--- src/rtl/sysarr_feeder.sv ---
// Streams a stored N x N A and B pair into a systolic array as skewed west/north
// wavefronts, follows them with all-zero flush beats, then pulses done.
module sysarr_feeder #(
  parameter int unsigned N     = 3,
  parameter int unsigned W     = 32,
  parameter int unsigned AW    = 4,
  parameter int unsigned FLUSH = 6,
  parameter int unsigned CW    = 5
) (
  input  logic           clock,
  input  logic           reset,
  input  logic           wr_en,
  input  logic           wr_sel,
  input  logic [AW-1:0]  wr_addr,
  input  logic [W-1:0]   wr_data,
  input  logic           start,
  output logic [N*W-1:0] a_out,
  output logic [N*W-1:0] b_out,
  output logic           out_valid,
  output logic           busy,
  output logic           done
);

  localparam int unsigned NN        = N * N;
  localparam int unsigned LAST_BEAT = 2 * N - 2;

  typedef enum logic [1:0] {
    S_IDLE,
    S_STREAM,
    S_FLUSH,
    S_DONE
  } state_t;

  state_t         r_state, w_state_nx;
  logic [CW-1:0]  r_cnt, w_cnt_nx;
  logic [W-1:0]   r_a [NN];
  logic [W-1:0]   r_b [NN];
  logic [N*W-1:0] r_a_out, r_b_out, w_a_nx, w_b_nx, w_a_beat, w_b_beat;
  logic           r_valid, r_busy, r_done, w_valid_nx, w_done_nx, w_wr_ok;

  assign w_wr_ok = (r_state == S_IDLE) && wr_en && ({1'b0, wr_addr} < (AW+1)'(NN));

  // Skewed wavefront for beat r_cnt: lane i carries element (t - i) of its row/column.
  always_comb begin
    w_a_beat = '0;
    w_b_beat = '0;
    for (int i = 0; i < int'(N); i++) begin
      if (int'(r_cnt) >= i && int'(r_cnt) - i < int'(N)) begin
        w_a_beat[i*W +: W] = r_a[AW'(i * int'(N) + int'(r_cnt) - i)];
        w_b_beat[i*W +: W] = r_b[AW'((int'(r_cnt) - i) * int'(N) + i)];
      end
    end
  end

  always_comb begin
    w_state_nx = r_state;
    w_cnt_nx   = r_cnt;
    w_a_nx     = '0;
    w_b_nx     = '0;
    w_valid_nx = 1'b0;
    w_done_nx  = 1'b0;
    case (r_state)
      S_IDLE: begin
        if (start) begin
          w_state_nx = S_STREAM;
          w_cnt_nx   = '0;
        end
      end
      S_STREAM: begin
        w_a_nx     = w_a_beat;
        w_b_nx     = w_b_beat;
        w_valid_nx = 1'b1;
        if (r_cnt == CW'(LAST_BEAT)) begin
          w_state_nx = S_FLUSH;
          w_cnt_nx   = '0;
        end else begin
          w_cnt_nx = r_cnt + CW'(1);
        end
      end
      S_FLUSH: begin
        // Count FLUSH zero beats; the edge after the last one registers done.
        if (r_cnt == CW'(FLUSH)) begin
          w_done_nx  = 1'b1;
          w_state_nx = S_DONE;
          w_cnt_nx   = '0;
        end else begin
          w_valid_nx = 1'b1;
          w_cnt_nx   = r_cnt + CW'(1);
        end
      end
      S_DONE: begin
        w_state_nx = S_IDLE;
      end
      default: begin
        w_state_nx = S_IDLE;
        w_cnt_nx   = '0;
      end
    endcase
  end

  always_ff @(posedge clock or posedge reset) begin
    if (reset) begin
      r_state <= S_IDLE;
      r_cnt   <= '0;
      r_a_out <= '0;
      r_b_out <= '0;
      r_valid <= 1'b0;
      r_busy  <= 1'b0;
      r_done  <= 1'b0;
    end else begin
      r_state <= w_state_nx;
      r_cnt   <= w_cnt_nx;
      r_a_out <= w_a_nx;
      r_b_out <= w_b_nx;
      r_valid <= w_valid_nx;
      r_busy  <= (w_state_nx != S_IDLE);
      r_done  <= w_done_nx;
    end
  end

  // Matrix storage; writable only while idle.
  always_ff @(posedge clock or posedge reset) begin
    if (reset) begin
      for (int i = 0; i < int'(NN); i++) begin
        r_a[i] <= '0;
        r_b[i] <= '0;
      end
    end else if (w_wr_ok) begin
      if (wr_sel) r_b[wr_addr] <= wr_data;
      else        r_a[wr_addr] <= wr_data;
    end
  end

  assign a_out     = r_a_out;
  assign b_out     = r_b_out;
  assign out_valid = r_valid;
  assign busy      = r_busy;
  assign done      = r_done;

endmodule

--- config.mk ---
export PLATFORM = ihp-sg13g2
export DESIGN_NAME = sysarr_feeder
export DESIGN_NICKNAME = d
export VERILOG_FILES = /design/src/rtl/sysarr_feeder.sv
export SDC_FILE = /design/constraint.sdc
export NUM_CORES = 2
export LEC_CHECK = 0
export BUFFER_PORTS_ARGS = -buffer_cell sg13g2_buf_2
export CAP_MARGIN = 30
export CORE_MARGIN = 17
export CORE_UTILIZATION = 50
export DETAILED_ROUTE_END_ITERATION = 8
export PLACE_DENSITY = 0.7
export SYNTH_ARGS = -nofsm -noshare
export SYNTH_HDL_FRONTEND = slang
export SYNTH_SLANG_ARGS = --single-unit
--- constraint.sdc ---
create_clock -name clock -period 37.8 [get_ports clock]
set_clock_uncertainty 0.05 [all_clocks]
set_input_delay 3.78 -clock clock [delete_from_list [all_inputs] [get_ports clock]]
set_output_delay 3.78 -clock clock [all_outputs]
set_load 0.02 [all_outputs]
; Word-level counts from Yosys, hierarchy flattened
; Index checks and enable logic that the tools add are counted.
[word_totals]
register_bits = 778
word_cells = 118
[op_classes]
add_sub_neg = 9
multipliers = 3
magnitude_cmp = 14
eq_ne = 6
muxes = 42
n_bitwise = 8
reduce_logical = 11
[ops]
columns = op, n
row1 = $bmux W32 S4, 6
row2 = $mux W32, 19
row3 = $bwmux W288, 2
row4 = $mux W96, 2
row5 = $demux W32 S4, 1
row6 = $ge A4 B5 Y1 const B, 6
row7 = $not A4 Y4, 6
row8 = $mux W5, 3
row9 = $pmux W5 S3, 1
row10 = $lt A6 B3 Y1 const B, 2
row11 = $mul A6 B3 Y4 const B, 2
row12 = $eq A5 B3 Y1 const B, 2
row13 = $pmux W2 S4, 1
row14 = $mux W2, 3
row15 = $reduce_and A2 Y1, 3
row16 = $sub A5 B1 Y6 const B, 1
row17 = $sub A5 B2 Y6 const B, 1
row18 = $add A5 B1 Y5 const B, 1
row19 = $ge A5 B1 Y1 const B, 1
row20 = $ge A5 B2 Y1 const B, 1
row21 = $ge A5 B5 Y1 const B, 1
row22 = $logic_and A1 B1 Y1, 5
row23 = $lt A5 B1 Y1 const B, 1
row24 = $lt A5 B2 Y1 const B, 1
row25 = 18 further kinds, 21

; Logic depth before layout (Yosys ltp)
[logic_depth]
depth_word = 9
depth_mapped = 10
mapped_depth_nobuf = 5

; Least setup slack after synthesis
; Ideal clock, no wire load.
[synth_path]
kind = input to register
startpoint = input port wr_addr[0]
endpoint = register r_a[25] (netlist bit)
arrival_ns = 4.630
path_slack_ns = 32.998
cell_stages = 7
path_buffers = 3
path_cell_list = buf_2 nor3_1 nand4_1 nor2_1 buf_4 buf_4 mux2_1
[synth_via]
elab_chain_cells = 6
[synth_lines]
columns = element, line_no
row1 = start: declaration, 14  ; input logic [AW-1:0] wr_addr,
row2 = $not A4 Y5 (not written as such), 130  ; else r_a[wr_addr] <= wr_data;
row3 = $ge A5 B5 Y1 (not written as such) / $lt A5 B1 Y1 (equally long branches), 130
row4 = $logic_and A1 B1 Y1 (not written as such), 130
row5 = $mux W32 (not written as such), 130
row6 = $demux W32 S4, 130
row7 = $bwmux W288, 130
row8 = end signal: indexed assignment, 130
row9 = end: declaration, 36  ; logic [W-1:0] r_a [NN];
; Several ways; a longest one is shown, not always the timed one.
; A chain may end at the register's enable or synchronous reset.

==> flow_metrics.py <==
metrics = {
    "timing": {
        "drv_fanout": 1,
        "rsz0062_at_grt": "false",
        "fin_tns_setup_ns": 0,
        "slew_headroom_pct": 54.4,
        "hold_slack_ns": 0.266,
        "setup_viol": 0,
        "min_period_over_period_pct": 15.8,
        "tightestPinTransition_ns": 1.14,
        "min_period_ns": 5.98,
        "hold_viol_final": 0,
        "fmax_ghz": 0.167,
        "drv_slew": 0,
    },
    "route": {
        "first_pass_iters": 5,
        "wl_mm": 140,
        "drt_iter0_markers": 1331,
        "routed_via_density": 7.52,
        "drtAntennaViolNets": 0,
        "num_vias": 22600,
        "remaining_drc_errors": 0,
        "wl_per_cell_um": 46.5,
    },
    "worst_hold_path": {
        "hold_class": "flip-flop to flip-flop",
        "min_path_cells": 1,
        "min-delay-start": "r_a[10]",
        "worstHoldEndpoint": "r_a[10]",
    },
    "run_status": {
        "status": "complete, but fails checks",
        "violations": "fanout limit",
    },
    "clock_tree": {
        "htreeDepth": 4,
        "postCtsSetupBuffers": 0,
        "numClockSinks": 778,
        "cts_hold_buf": 0,
        "root_buffer": "buf_16",
        "insertion_delay_ns": 0.36,
        "clk_pin_slew_ns": 0.02,
        "cts.repair.resized": 0,
        "cts_tree": "built",
        "clock_path_buffers": 3,
        "numCtsBuffers": 115,
    },
    "floorplan": {
        "pin_count": 236,
        "initial_core_util_pct": 50.4,
        "die_x_um": 395,
        "dieArea_um2": 156000,
        "placementRows": 95,
        "core-area_um2": 129000,
        "taps": 0,
        "die_y_um": 395,
    },
    "setup_path": {
        "setup.worst_path.class": "input port to asynchronous set/reset pin",
        "end_kind": "asynchronous set/reset pin",
        "start_kind": "input port",
        "critPathRequiredTime_ns": 37.93,
        "crit_fanout": 8,
        "reg2reg_from": "r_cnt[1]",
        "reg2reg_to": "b_out[17]",
        "worstRegToRegCells": 9,
        "cp.arrival_ns": 6.11,
        "rrSetupSlack_ns": 34.75,
    },
    "final_layout": {
        "syn2layout_area_growth_pct": 12.1,
        "drive_gt1_share_pct": 12.5,
        "n_antenna_cell": 0,
        "mostFrequentLayoutCells": "dfrbpq_1, mux2_1, buf_1",
        "fin_nets": 3037,
        "final_common_cell": "dfrbpq_1",
        "post-route-util_pct": 56.5,
    },
    "yosys": {
        "syn-cell-area_um2": 65200,
        "synth_cells": 2483,
        "synth_cell_types": 32,
        "yosys_warnings": 1,
        "synth_area_per_cell_um2": 26.3,
        "yosys_register_bits": 778,
        "seq_area_frac_synth_pct": 58.4,
        "syn-num-nets": 2524,
    },
    "placement": {
        "gp_congestion": 0.520,
        "hpwlAfterDp_mm": 104,
        "portBuffers": 235,
    },
    "global_routing": {
        "grt_pass1_wl_mm": 206,
        "overflow": 0,
        "grtUsageTotal_pct": 11.5,
        "antenna_found_initial": 4,
        "grt_pass1_vias": 24500,
        "grt_max_degree": 17,
    },
    "power": {
        "vdd_drop_max_mv": 0.588,
        "p_leak_nw": 4070,
        "powerDensity_nw_per_um2": 33.7,
    },
    "flow_run": {
        "maxCapViolCount": 0,
    },
}
==> synth_stat cells, drive strengths merged <==
cell type  count  area share [%]
nor2b          8            0.11
or2            2           0.028
o21ai         13            0.18
buf          281             5.1
nand2b         4           0.056
mux2         705              20
nand3         38            0.53
inv           40            0.34
mux4         150             8.8
nand2        112             1.3
and3           1           0.019
or3            2           0.039
a21o           2           0.039
nor3          39            0.55
a22oi         64             1.1
a21oi         75             1.0
nor2          55            0.66
nand4          3           0.050
xnor2          2           0.044
a221oi        66             1.5
dfrbpq       778              58
or4            4           0.089
nor4           1           0.017
and2          38            0.53
==> sequential cells by signal, summed over array words and instances (netlist names) <==
register	cells
r_a	288
r_b	288
a_out	96
b_out	96
r_cnt	5
r_state	2
busy	1
done	1
out_valid	1
==> cell type report <==
| type | count | area (µm²) |
|---|---|---|
| clock buffers | 130 | 5900 |
| fillers | 6191 | 56300 |
| inverters | 40 | 220 |
| multi-input cells | 1384 | 23600 |
| flip-flops and latches | 778 | 38100 |
| repair buffers | 677 | 5340 |
==> cell families (layout without fill, tap and decap cells) <==
family | after synthesis | in the layout | share of synthesized area (%)
buffers and inverters | 321 | 847 | 5.44
muxes | 855 | 855 | 28.4
and+or+nand+nor | 307 | 307 | 3.93
DFF | 778 | 778 | 58.4
AOI/OAI and AO/OA | 220 | 220 | 3.80
xor gates and xnor gates | 2 | 2 | 0.0445
==> metal layers <==
metal	track usage [%]	up-vias	wire length (µm)	share of wire [%]
Metal1	-	10900	-	-
Metal2	27.0	11200	71100	51
Metal3	19.4	491	65400	47
Metal4	0.351	8	3500	2.5
Metal5	0	-	39	0.028
==> where the power goes <==
group / switching (mW) / internal [mW] / total (mW)
Combinational: 0.266 / 0.248 / 0.514
Sequential: 0.0199 / 1.18 / 1.20
Clock: 0.249 / 0.498 / 0.750
==> critical path, cell delays in order <==
cell   delay [ns]
buf_2        0.06
inv_1        0.16
buf_1        0.21
buf_1        0.21
buf_1        0.28
buf_1        0.27
buf_1        0.20
buf_1        0.22
buf_1        0.24
buf_1        0.23
buf_1        0.25
==> worst max-delay path by stage <==
| stage | startpoint | endpoint | slack [ns] | cells after the start |
|---|---|---|---|---|
| floorplan | reset | a_out[0] | 20.73 | 1 |
| global placement | reset | r_a[166] | 31.57 | 11 |
| detailed placement | reset | a_out[39] | 31.44 | 11 |
| CTS | reset | a_out[7] | 31.85 | 11 |
| global route | reset | a_out[39] | 31.69 | 11 |
| finish | reset | a_out[39] | 31.82 | 11 |
==> metrics by stage <==
stage          power (mW)  cells  cell area, µm²  worst slack [ns]
3_5_place_dp         1.72   2879           67200             31.44
6_report             2.46   3009           73100             31.82
3_3_place_gp         1.71   2879           67200             31.57
2_1_floorplan        1.63   2483           65200             20.73
5_1_grt              2.52   3009           73100             31.69
4_1_cts              2.46   3009           73100             31.85
(Power assumes the default switching activity.)
